<file path="config.mk">
export PLATFORM = ihp-sg13g2
export DESIGN_NAME = io_input_controller
export DESIGN_NICKNAME = d
export VERILOG_FILES = /design/src/rtl/io_input_controller.sv
export SDC_FILE = /design/constraint.sdc
export NUM_CORES = 1
export LEC_CHECK = 0
export ABC_AREA = 1
export BUFFER_PORTS_ARGS = -buffer_cell sg13g2_buf_2
export CORE_ASPECT_RATIO = 1.1
export CORE_MARGIN = 25
export CORE_UTILIZATION = 27
export DETAILED_ROUTE_END_ITERATION = 10
export SETUP_SLACK_MARGIN = 0.2
export SYNTH_ARGS = -nofsm -noshare
export SYNTH_HDL_FRONTEND = slang
export SYNTH_SLANG_ARGS = --single-unit
</file>
<file path="constraint.sdc">
create_clock -name Clock -period 2 [get_ports Clock]
set_input_delay 0.4 -clock Clock [delete_from_list [all_inputs] [get_ports Clock]]
set_output_delay 0.4 -clock Clock [all_outputs]
set_load 0.01 [all_outputs]
</file>
<file path="src/rtl/io_input_controller.sv">
// io_input_controller
//   Sits between the board push-button/switches and the processor core.
//   - Synchronizes and debounces the active-low push-button.
//   - Generates the processor clock-enable tick: free-running divider in fast
//     mode (Pause=1) or one tick per debounced press in step mode (Pause=0).
//   - Services the input-instruction handshake: while InReq is pending, the
//     core is stalled until the user presses (captures Sw) and releases the
//     button, after which InAck pulses for one cycle.
//   The button is shared: outside IDLE, presses belong to the handshake.
//
// Ports
//   Clock     system clock, all logic on posedge
//   Reset     asynchronous active-high reset
//   Botao     raw push-button, active-low, asynchronous
//   Sw        raw switch data, sampled only at capture
//   Pause     1 = fast free-run, 0 = step mode
//   InReq     input instruction pending (level, Clock-synchronous)
//   CpuEn     one-cycle processor advance enable (registered)
//   InAck     one-cycle handshake completion pulse (registered)
//   InData    {1'b1, captured Sw}, held between captures (registered)
//   Waiting   high while an input request is being serviced (registered)
//   BotaoDeb  debounced pressed state, 1 = pressed (registered)

module io_input_controller #(
    parameter int DEB_CYCLES = 32,
    parameter int FAST_DIV   = 6250000,
    parameter int DATA_W     = 13
) (
    input  logic              Clock,
    input  logic              Reset,
    input  logic              Botao,
    input  logic [DATA_W-1:0] Sw,
    input  logic              Pause,
    input  logic              InReq,
    output logic              CpuEn,
    output logic              InAck,
    output logic [DATA_W:0]   InData,
    output logic              Waiting,
    output logic              BotaoDeb
);

    localparam int DEB_W = (DEB_CYCLES > 1) ? $clog2(DEB_CYCLES) : 1;
    localparam int DIV_W = (FAST_DIV > 1) ? $clog2(FAST_DIV) : 1;
    localparam logic [DEB_W-1:0] DEB_LAST = DEB_W'(DEB_CYCLES - 1);
    localparam logic [DIV_W-1:0] DIV_LAST = DIV_W'(FAST_DIV - 1);

    typedef enum logic [1:0] {
        IDLE         = 2'd0,
        WAIT_PRESS   = 2'd1,
        WAIT_RELEASE = 2'd2,
        ACK          = 2'd3
    } state_t;

    logic [1:0]       sync_r;
    logic             deb_r;
    logic [DEB_W-1:0] deb_cnt_r;
    logic             press_edge_r;
    logic             release_edge_r;
    logic [DIV_W-1:0] div_r;
    state_t           state_r;
    logic             cpu_en_r;
    logic             in_ack_r;
    logic [DATA_W:0]  in_data_r;
    logic             waiting_r;

    logic             mismatch_s;
    logic             deb_flip_s;
    logic             press_now_s;
    logic             release_now_s;
    state_t           next_state_s;
    logic             capture_s;
    logic             tick_s;
    logic [DIV_W-1:0] div_next_s;

    // Debounce decisions: a flip happens on the last mismatching sample.
    // press_now_s/release_now_s mark the edge at which BotaoDeb changes, so
    // the registered CpuEn lines up with the registered PressEdge.
    assign mismatch_s    = (~sync_r[1]) != deb_r;
    assign deb_flip_s    = mismatch_s && (deb_cnt_r == DEB_LAST);
    assign press_now_s   = deb_flip_s && !deb_r;
    assign release_now_s = deb_flip_s && deb_r;

    // Button synchronizer and debouncer state, including the edge pulses.
    always_ff @(posedge Clock or posedge Reset) begin
        if (Reset) begin
            sync_r         <= 2'b11;
            deb_r          <= 1'b0;
            deb_cnt_r      <= '0;
            press_edge_r   <= 1'b0;
            release_edge_r <= 1'b0;
        end else begin
            sync_r         <= {sync_r[0], Botao};
            press_edge_r   <= press_now_s;
            release_edge_r <= release_now_s;
            if (deb_flip_s) begin
                deb_r     <= ~deb_r;
                deb_cnt_r <= '0;
            end else if (mismatch_s) begin
                deb_cnt_r <= deb_cnt_r + DEB_W'(1);
            end else begin
                deb_cnt_r <= '0;
            end
        end
    end

    // Next-state, capture and tick decisions; InReq in IDLE wins over a tick.
    always_comb begin
        next_state_s = state_r;
        capture_s    = 1'b0;
        tick_s       = 1'b0;
        div_next_s   = '0;
        case (state_r)
            IDLE: begin
                if (InReq) begin
                    next_state_s = WAIT_PRESS;
                end else if (Pause) begin
                    if (div_r == DIV_LAST) begin
                        tick_s     = 1'b1;
                        div_next_s = '0;
                    end else begin
                        tick_s     = 1'b0;
                        div_next_s = div_r + DIV_W'(1);
                    end
                end else begin
                    // Step mode: divider stays cleared so that a later rise of
                    // Pause always starts a full period.
                    tick_s = press_now_s;
                end
            end
            WAIT_PRESS: begin
                // Only a fresh press edge captures; a button already held on
                // entry must be released and pressed again.
                if (press_edge_r) begin
                    capture_s    = 1'b1;
                    next_state_s = WAIT_RELEASE;
                end else begin
                    next_state_s = WAIT_PRESS;
                end
            end
            WAIT_RELEASE: begin
                if (release_edge_r) begin
                    next_state_s = ACK;
                end else begin
                    next_state_s = WAIT_RELEASE;
                end
            end
            ACK: begin
                next_state_s = IDLE;
            end
            default: begin
                next_state_s = IDLE;
            end
        endcase
    end

    // FSM state, divider and all registered outputs.
    always_ff @(posedge Clock or posedge Reset) begin
        if (Reset) begin
            state_r   <= IDLE;
            div_r     <= '0;
            cpu_en_r  <= 1'b0;
            in_ack_r  <= 1'b0;
            in_data_r <= '0;
            waiting_r <= 1'b0;
        end else begin
            state_r   <= next_state_s;
            div_r     <= div_next_s;
            cpu_en_r  <= tick_s;
            in_ack_r  <= (next_state_s == ACK);
            waiting_r <= (next_state_s != IDLE);
            if (capture_s) begin
                in_data_r <= {1'b1, Sw};
            end else begin
                in_data_r <= in_data_r;
            end
        end
    end

    assign CpuEn    = cpu_en_r;
    assign InAck    = in_ack_r;
    assign InData   = in_data_r;
    assign Waiting  = waiting_r;
    assign BotaoDeb = deb_r;

endmodule
</file>
==> impl_results.md, run 1 <==
* CTS clk-pin slew, worst paths at 0.05 ns
* Main combinational cell family by area after synthesis: simple AND/OR/NAND/NOR gates
* Crit. End Element: register
* WS Path Type: register to register
* Die X at 166 um
* Input/output buffers at 35
* Leak at 624 nW
* DR iter-0 viols at 47
* Clock Latency Late Sink at 0.23 ns
* Total Routed Length at roughly 6500 um
* Core Util, Final at 32.0%
* Worst EP required at 2.11 ns
* Vias in the first global route at 1591
* Metal2 wire length at 3560 um
* Post-layout net count at 293
* Metal3 WL at 2850 um
* Residual DRC count at 0
* Clk root buf: buf_4
* Post-synthesis mux area share at 5.94%
* WL per Instance at 23.5 um
* Post-synth top area cell: dfrbpq_1
* CTS H-tree lvls at 3
* Placed cell areas at 0.00435 mm^2
* Initial antenna violation count at 0
* Global Route Usage Sum at under 10%
* TritonCTS clock tree: built
* Final worst path period need at 1.66 ns
* Compound-cell area share of the yosys netlist at 1.19%
* Arrival time worst endpoint at 1.77 ns
* Grt ovf at 0
* Cts bufs inserted at 9
* Die area at 0.0294 mm^2
* Filler cells at 963
* Largest net degree at the start of global routing at 9
* Worst-Margin Slew at 0.248 ns
* Skew final at 0.00330 ns
* Critical R2R Capture: div_r[22]
* Core ar. at 0.0144 mm^2
* Synth Warn # at 1
* Final setup TNS at 0 ns
* Slew Limit Fails at 0
* Worst rel slew slack at 90.1%
* Initial Util at 27.6%
* Crit share post-route at roughly 83%
* Tap cells at 0
* Gate Count Post-Synth at about 210
* Worst setup margin at approximately 0.34 ns
* Hold Slack at 0.198 ns
* Hpwl dp at 5080 um
* Reg2reg start: div_r[0]
* Die Ht at 177 um
* Worst Hold Class: register to register
* Outcome: complete, no violations
* Max Root-Sink Buffers at 2
* CP Launch Type: register
* DRT antenna net count at 0
* RD Place Congestion at 0.501
* Mapped Nets at ~230
* Post-synthesis simple-gate area fraction at about a quarter
* Synth top area cells: dfrbpq_1, nor2_1, mux2_1
* Worst r2r path cells at 11
* CP Max Fanout at 8
* Vias at about 1500
* Hold path depth at 0
* FF-to-FF setup slack at between 0.3 and 0.4 ns
* First-pass DRT Iterations at 4
* Hold buffer count at CTS at 0
* Antenna cells at 0
* Wire length on Metal4 at approximately 100 um
* Final hold violation count at 0
* Number of core rows at 33
* Cell Count Post-Placement at 253
* Yosys cell types at 24
* Post-synth top area share at 64.1%
* XOR/XNOR Fraction of Synth Area at 0.365%
* Layout Cells excl Fill at 277
* Total Power at 1.87 mW
* Final setup fails at 0
* Mapped Area at 0.00397 mm^2
* P&R area growth vs syn at 15.9%
* First-pass GRT wire length at ~10000 um
* Max-Cap Viols at 0
* Power Density at approximately 410 mW/mm^2
* Design area at about 0.0046 mm^2
* RSZ-0062 raised after global routing: no
* Min-delay src: sync_r[0]
* Clock net sink count at 52
* Maximum VDD drop at 0.00231 V
* Flop and latch count out of synthesis at 52
* Vias per inst at between 5 and 6
* I/O pin count at 36
* Dpl ws at 0.245 ns
* Syn avg cell area at about 19 um^2
* Post-synthesis sequential area ratio at 64.1%
* Layout cell share with drive strength beyond 1 at 19.9%
* Hold worst-path end: sync_r[1]
* Max Freq at 603 MHz
* Max-fanout violation count at 0
layout make-up:
cell class              count  area [um^2]  area share, %
clock inverters             4         21.8          0.473
multi-input cells         127         1240           27.0
clock buffers               9          131           2.84
flip-flops and latches     52         2550           55.3
inverters                  28          165           3.59
repair buffers             57          495           10.8
what timing repair did:
action,in CTS,in global routing
setup buffers,0,11
setup endpoints to repair,0,7
resized for setup,0,0
state kept, by name, indices dropped and copies added (netlist names):
| signal | flops |
|---|---|
| release_edge_r | 1 |
| BotaoDeb | 1 |
| state_r | 2 |
| sync_r | 2 |
| Waiting | 1 |
| press_edge_r | 1 |
| InData | 14 |
| CpuEn | 1 |
| InAck | 1 |
| deb_cnt_r | 5 |
| div_r | 23 |
where the power goes:
group | switching (mW) | internal, mW
logic | 0.0347 | 0.0284
clock network | 0.215 | 0.172
registers | 0.00693 | 1.41
total | 0.257 | 1.61
routing by layer:
metal / part of all wire [%] / vias to the layer above / global-route usage, %
Metal1: - / 856 / -
Metal2: 55 / 668 / 7.56
Metal3: 44 / 20 / 4.90
Metal4: 1.6 / 0 / 0
Metal5: 0 / - / 0
synthesized netlist by cell type:
cell	number
nand2b_2	1
nand3b_1	1
nor2b_1	2
nor3_1	23
nor2_1	36
and3_1	3
a22oi_1	1
xnor2_1	1
inv_8	1
nand3_1	2
a21oi_1	1
o21ai_1	3
dfrbpq_1	52
mux2_1	13
inv_1	27
and2_1	1
nor2b_2	2
nand2_2	1
nor3_2	4
buf_1	2
nor4_1	2
nand4_1	5
nand2_1	21
nand2b_1	4
worst max-delay path: stages, from the launching register on:
cell      delay, ns
dfrbpq_1       0.21
nand2_2        0.07
nor3_2         0.16
nand4_1        0.21
nor3_2         0.17
nand4_1        0.14
buf_2          0.11
nor3_2         0.11
buf_8          0.11
nand3_1        0.09
nand2b_1       0.06
nor2b_2        0.10
worst max-delay path by stage:
stage | startpoint | endpoint | slack [ns] | cells after the start
4_1_cts | div_r[2] | div_r[22] | 0.24 | 9
3_3_place_gp | div_r[2] | div_r[22] | 0.35 | 9
2_1_floorplan | Reset | BotaoDeb | 0.48 | 1
6_report | div_r[0] | div_r[22] | 0.34 | 11
3_5_place_dp | div_r[2] | div_r[17] | 0.25 | 9
5_1_grt | div_r[0] | div_r[22] | 0.21 | 11
cell usage in the layout, fill, tap and decap left out, drive strengths merged:
cell     n
a21oi    1
a22oi    1
and2     1
and3     3
buf     66
dfrbpq  52
inv     32
mux2    13
nand2   22
nand2b   5
nand3    2
nand3b   1
nand4    5
nor2    36
nor2b    4
nor3    27
nor4     2
o21ai    3
xnor2    1
logic make-up (layout without fill, tap and decap cells):
family | after synthesis | after routing
compound gates | 5 | 5
xor+xnor | 1 | 1
buf+inv | 30 | 98
flops | 52 | 52
mux | 13 | 13
simple gates | 108 | 108
Note: power is estimated with default switching activity, not from simulation.
==> inputs of run 2 (changes only) <==
==> constraint.sdc (replaced) <==
create_clock -name Clock -period 1.4 [get_ports Clock]
set_input_delay 0.28 -clock Clock [delete_from_list [all_inputs] [get_ports Clock]]
set_output_delay 0.28 -clock Clock [all_outputs]
set_load 0.01 [all_outputs]
==> run 2 against run 1 <==
Effect of this change: the run now ends with negative setup slack unresolved; non-clock buffer count rose by 14; power rose by 45%; hold slack got worse by 0.050 ns; cell count up 6.1%; global-route usage grew 0.18 points; clock skew increased by 0.0044 ns; combinational power rose by 50%; wire length rose by 5.0%.
==> impl_results.md, run 2 (same netlist as run 1, synthesis figures left out) <==
* Outcome: finished with violations (was complete, no violations)
* Failing checks: negative setup slack
* Final worst path period need at 1.42 ns (was 1.66 ns)
* Initial antenna violation count at 0 (unchanged)
* Hold Slack at 0.147 ns (was 0.198 ns)
* Arrival time worst endpoint at 1.54 ns (was 1.77 ns)
* Input/output buffers at 35 (unchanged)
* Die X at 166 um (unchanged)
* Largest net degree at the start of global routing at 9 (unchanged)
* Tap cells at 0 (unchanged)
* Comb pwr share at 3.5% (was 3.4%)
* DRT antenna net count at 0 (unchanged)
* Worst-Margin Slew at 0.313 ns (was 0.248 ns)
* Int Power at 2.33 mW (was 1.61 mW)
* Final setup TNS at -0.0426 ns (was 0 ns)
* Worst r2r path cells at 11 (unchanged)
* Crit share post-route at 102% (was 82.9%)
* P&R area growth vs syn at 22.9% (was 15.9%)
* TritonCTS clock tree: built (unchanged)
* Vias in the first global route at 1695 (was 1591)
* Crit. End Element: register (unchanged)
* RD Place Congestion at 0.510 (was 0.501)
* Final hold violation count at 0 (unchanged)
* Worst EP required at 1.52 ns (was 2.11 ns)
* Min-delay src: Botao (was sync_r[0])
* Vias at 1637 (was 1544)
* Hold worst-path end: sync_r[0] (was sync_r[1])
* Post-layout net count at 307 (was 293)
* Dpl ws at -0.0388 ns (was 0.245 ns)
* Hpwl dp at 4940 um (was 5080 um)
* RSZ-0062 raised after global routing: yes (was no)
* Max-fanout violation count at 0 (unchanged)
* CP Launch Type: register (unchanged)
* Final setup fails at 3 (was 0)
* Cts bufs inserted at 9 (unchanged)
* Power Density at 555 mW/mm^2 (was 406 mW/mm^2)
* Slew Limit Fails at 0 (unchanged)
* CTS H-tree lvls at 3 (unchanged)
* Worst Hold Class: input port to register (was register to register)
* Worst rel slew slack at 87.5% (was 90.1%)
* Skew final at 0.00769 ns (was 0.00330 ns)
* Grt ovf at 0 (unchanged)
* Die area at 0.0294 mm^2 (unchanged)
* CP Max Fanout at 7 (was 8)
* Max reg flops at 23 (unchanged)
* Most frequent cells in the layout: dfrbpq_1, buf_2, nor2_1 (was dfrbpq_1, nor2_1, buf_2)
* FF-to-FF setup slack at -0.02 ns (was 0.34 ns)
* Residual DRC count at 0 (unchanged)
* Commonest non-fill, non-tap cell in the layout: dfrbpq_1 (unchanged)
* Initial Util at 27.6% (unchanged)
* Die Ht at 177 um (unchanged)
* Antenna cells at 0 (unchanged)
* CTS clk-pin slew, worst paths at 0.05 ns (about the same)
* Clock net sink count at 52 (unchanged)
* First-pass DRT Iterations at 4 (unchanged)
* Max Freq at 702 MHz (was 603 MHz)
* Power share of the sequential group at 74.8% (was 75.9%)
* Maximum VDD drop at 0.00513 V (was 0.00231 V)
* WS Path Type: register to register (unchanged)
* I/O pin count at 36 (unchanged)
* Clk root buf: buf_4 (unchanged)
* Total Routed Length at 6840 um (was 6510 um)
* DR iter-0 viols at 74 (was 47)
* Max-Cap Viols at 0 (unchanged)
* Hold path depth at 2 (was 0)
* Cell Count Post-Placement at 259 (was 253)
* Top reg by flops: div_r (unchanged)
* Net Switching at 380 uW (was 257 uW)
* Max Root-Sink Buffers at 2 (unchanged)
* Vias per inst at 5.57 (about the same)
* Switching Share at 14.0% (was 13.7%)
* WL per Instance at 23.3 um (was 23.5 um)
* Critical R2R Capture: div_r[21] (was div_r[22])
* Global Route Usage Sum at 3.22% (was 3.03%)
* Layout Cells excl Fill at 294 (was 277)
* Leak at 617 nW (was 624 nW)
* Core ar. at 0.0144 mm^2 (unchanged)
* Clock power frac at 21.7% (was 20.7%)
* First-pass GRT wire length at 10700 um (was 9890 um)
* Clock Latency Late Sink at 0.23 ns (about the same)
* Number of core rows at 33 (unchanged)
* Worst setup margin at -0.0247 ns (was 0.341 ns)
* Reg2reg start: div_r[1] (was div_r[0])
* Layout cell share with drive strength beyond 1 at 28.9% (was 19.9%)
* Core Util, Final at 34.0% (was 32.0%)
[run 2: cell count changes in the layout (fill, tap and decap cells not counted), sizes merged]
cell,before,now
buf,66,83
[run 2: power groups by stage]
| stage | clock [mW] | combinational (mW) | sequential (mW) |
|---|---|---|---|
| 4_1_cts | 0.607 | 0.0967 | 2.02 |
| 5_1_grt | 0.665 | 0.106 | 2.02 |
| 3_3_place_gp | 0 | 0.0930 | 2.05 |
| 3_5_place_dp | 0 | 0.0951 | 2.05 |
| 2_1_floorplan | 0 | 0.0378 | 2.05 |
| 6_report | 0.589 | 0.0945 | 2.02 |
[run 2: how the worst max path moves through the flow]
stage / slack (ns) / from / to
finish: -0.02 / div_r[1] / div_r[21]
global route: -0.12 / div_r[1] / div_r[19]
CTS: 0.02 / div_r[2] / div_r[19]
detailed placement: -0.04 / div_r[1] / div_r[19]
global placement: 0.03 / div_r[1] / div_r[19]
floorplan: -0.07 / div_r[2] / div_r[22]
[run 2: critical path: stages (launching register included)]
cell and delay (ns):
dfrbpq_2 0.20, nand2_2 0.07, nor3_2 0.08, nand4_1 0.15, nor3_2 0.12, nand4_1 0.19
nor3_2 0.13, buf_8 0.11, buf_1 0.08, nand2_2 0.06, nand2_2 0.04, and3_1 0.10
[run 2: metrics by stage]
step	cell area, um^2	power, mW
6_report	4880	2.71
5_1_grt	4880	2.79
4_1_cts	4710	2.73
3_5_place_dp	4430	2.15
3_3_place_gp	4430	2.14
2_1_floorplan	3980	2.09
[run 2: repair_timing]
item	4_1_cts	5_1_grt
hold buffers	0	0
endpoints found under the hold margin	0	0
endpoints found under the setup margin	15	16
setup buffers	9	10
pin swaps	6	6
gates resized for setup	6	19
[run 2: final cells by class]
class                           instances  area (um^2)
Fill cell                             918         9490
Sequential cell                        52         2550
Multi-Input combinational cell        127         1310
Timing Repair Buffer                   71          662
Inverter                               28          181
Clock buffer                           12          152
Clock inverter                          4         21.8
[run 2: routing by layer]
metal   track usage [%]  up-vias  wire length (um)
Metal1                -      885                 -
Metal5                0        -                 0
Metal3             5.53       22              3090
Metal2             7.57      730              3670
Metal4                0        0                73
==> inputs of run 3 (changes only) <==
--- a/config.mk
+++ b/config.mk
@@ -7,7 +7,7 @@
 export LEC_CHECK = 0
 export ABC_AREA = 1
 export BUFFER_PORTS_ARGS = -buffer_cell sg13g2_buf_2
-export CORE_ASPECT_RATIO = 1.1
+export CORE_ASPECT_RATIO = 0.9
 export CORE_MARGIN = 25
 export CORE_UTILIZATION = 27
 export DETAILED_ROUTE_END_ITERATION = 10
==> run 3 against run 2 <==
Effect of this change: the run now ends clean; core utilization fell by 0.59 points; via count fell by 0.73%; clock skew barely moved; sequential share of layout area rose by 0.69 points; wire length fell by 2.8%; combinational power fell by 2%; clock power rose by 1%; first-iteration DRC count fell by 16%; setup slack improved by 0.025 ns; sequential power barely moved; largest cell class unchanged; largest power group unchanged.
==> impl_results.md, run 3 (same netlist as run 1, synthesis figures left out) <==
* Worst setup margin at 0.000213 ns (was -0.0247 ns)
* Power Density at 563 mW/mm^2 (was 555 mW/mm^2)
* Grt ovf at 0 (unchanged)
* Tap cells at 0 (unchanged)
* DR iter-0 viols at 62 (was 74)
* CP Launch Type: register (unchanged)
* Cts bufs inserted at 9 (unchanged)
* CP cell instances: inv_8 -> nor3_2 -> nand4_1 -> nor3_2 -> nand4_1 -> nor3_2 -> buf_8 -> nand2b_2 -> nor2b_2 -> nor2_2 -> nor2_1 (was nand2_2 -> nor3_2 -> nand4_1 -> nor3_2 -> nand4_1 -> nor3_2 -> buf_8 -> buf_1 -> nand2_2 -> nand2_2 -> and3_1)
* Global Route Usage Sum at 3.24% (was 3.22%)
* Dpl ws at -0.0726 ns (was -0.0388 ns)
* Maximum VDD drop at 0.00728 V (was 0.00513 V)
* Top reg by flops: div_r (unchanged)
* Total Routed Length at 6650 um (was 6840 um)
* Layout cell share with drive strength beyond 1 at 28.2% (was 28.9%)
* Core ar. at 0.0144 mm^2 (about the same)
* Largest net degree at the start of global routing at 9 (unchanged)
* Max stage delay cell, worst path: dfrbpq_2 (unchanged)
* CTS clk-pin slew, worst paths at 0.05 ns (about the same)
* Worst Hold Class: input port to register (unchanged)
* I/O pin count at 36 (unchanged)
* Max reg flops at 23 (unchanged)
* Worst-Margin Slew at 0.258 ns (was 0.313 ns)
* Vias in the first global route at 1712 (was 1695)
* Hpwl dp at 5010 um (was 4940 um)
* First-pass DRT Iterations at 4 (unchanged)
* Final hold violation count at 0 (unchanged)
* Post-layout net count at 304 (was 307)
* Most frequent cells in the layout: dfrbpq_1, buf_2, nor2_1, buf_1, inv_1 (was dfrbpq_1, buf_2, nor2_1)
* Initial antenna violation count at 0 (unchanged)
* Clk root buf: buf_4 (unchanged)
* P&R area growth vs syn at 21.2% (was 22.9%)
* Max-Cap Viols at 0 (unchanged)
* Clock net sink count at 52 (unchanged)
* Antenna cells at 0 (unchanged)
* Residual DRC count at 0 (unchanged)
* Max-fanout violation count at 0 (unchanged)
* CTS H-tree lvls at 3 (unchanged)
* Placed cell areas at 0.00444 mm^2 (was 0.00443 mm^2)
* Outcome: complete, no violations (was finished with violations)
* Input/output buffers at 35 (unchanged)
* WL per Instance at 22.8 um (was 23.3 um)
* First-pass GRT wire length at 10600 um (was 10700 um)
* Arrival time worst endpoint at 1.52 ns (was 1.54 ns)
* Slew Limit Fails at 0 (unchanged)
* Wire length on Metal4 at 60 um (was 73 um)
* TritonCTS clock tree: built (unchanged)
* Design area at 0.00482 mm^2 (was 0.00488 mm^2)
* Total Power at 2.71 mW (about the same)
* Layout Cells excl Fill at 291 (was 294)
* Hold Slack at 0.140 ns (was 0.147 ns)
* Worst EP required at 1.52 ns (about the same)
* Core Util, Final at 33.4% (was 34.0%)
* Cell Count Post-Placement at 262 (was 259)
* Top cell by count, worst path: nor3_2
* Vias at 1625 (was 1637)
* Vias per inst at 5.58 (was 5.57)
* Initial Util at 27.5% (was 27.6%)
* Metal2 wire length at 3740 um (was 3670 um)
* WS Path Type: register to register (unchanged)
* CP Max Fanout at 7 (unchanged)
* Final worst path period need at 1.40 ns (was 1.42 ns)
* RSZ-0062 raised after global routing: yes (unchanged)
* Crit share post-route at 100% (was 102%)
* Number of core rows at 30 (was 33)
* Final setup fails at 0 (was 3)
* Leak at 619 nW (was 617 nW)
* Metal3 WL at 2850 um (was 3090 um)
* RD Place Congestion at 0.513 (was 0.510)
* Die Ht at 165 um (was 177 um)
* Max Root-Sink Buffers at 2 (unchanged)
* DRT antenna net count at 0 (unchanged)
* Commonest non-fill, non-tap cell in the layout: dfrbpq_1 (unchanged)
* Max Freq at 714 MHz (was 702 MHz)
* Final setup TNS at 0 ns (was -0.0426 ns)
* Worst rel slew slack at 89.7% (was 87.5%)
* Clock Latency Late Sink at 0.24 ns (was 0.23 ns)
* Die area at 0.0294 mm^2 (about the same)
* Crit. End Element: register (unchanged)
* Skew final at 0.00727 ns (was 0.00769 ns)
* Die X at 178 um (was 166 um)
* Max stage delay on crit path at 0.22 ns (was 0.20 ns)
[run 3: critical path: cells and delay by family (launching register included)]
kind / cells / cell delay, ns
and+or+nand+nor: 9 / 0.93
DFF: 1 / 0.22
buffers and inverters: 2 / 0.14
[run 3: routing by layer]
layer	vias to the layer above	part of all wire, %	track usage [%]
Metal5	-	0	0
Metal4	0	0.90	0
Metal1	884	-	-
Metal3	19	43	5.35
Metal2	722	56	7.93
[run 3: final timing paths]
kind,start,to,slack (ns),cells after the start
min in group asynchronous,Reset,deb_cnt_r[2],0.30,2
worst min-delay path,Botao,sync_r[0],0.14,2
max in group asynchronous,Reset,InData[4],0.69,4
worst max register to register,div_r[2],div_r[19],0.0002,11
worst max-delay path,div_r[2],div_r[19],0.0002,11
worst min register to register,sync_r[0],sync_r[1],0.20,0
[run 3: what timing repair did]
action,in CTS,in global routing
pin swaps,6,6
hold buffers,0,0
setup endpoints to repair,14,16
resized for setup,9,11
setup buffers,9,4
cloned,0,0
[run 3: layout make-up]
cell class | instances | area [um^2]
sequential | 52 | 2550
timing repair buffer | 68 | 599
multi-input combinational | 127 | 1320
fill | 940 | 9610
clock inverter | 4 | 21.8
clock buffer | 12 | 152
inverter | 28 | 174
[run 3: report_power, final]
part	switching [mW]	total, mW	internal (mW)
registers	0.00960	2.02	2.01
clock network	0.325	0.595	0.270
logic	0.0501	0.0928	0.0427
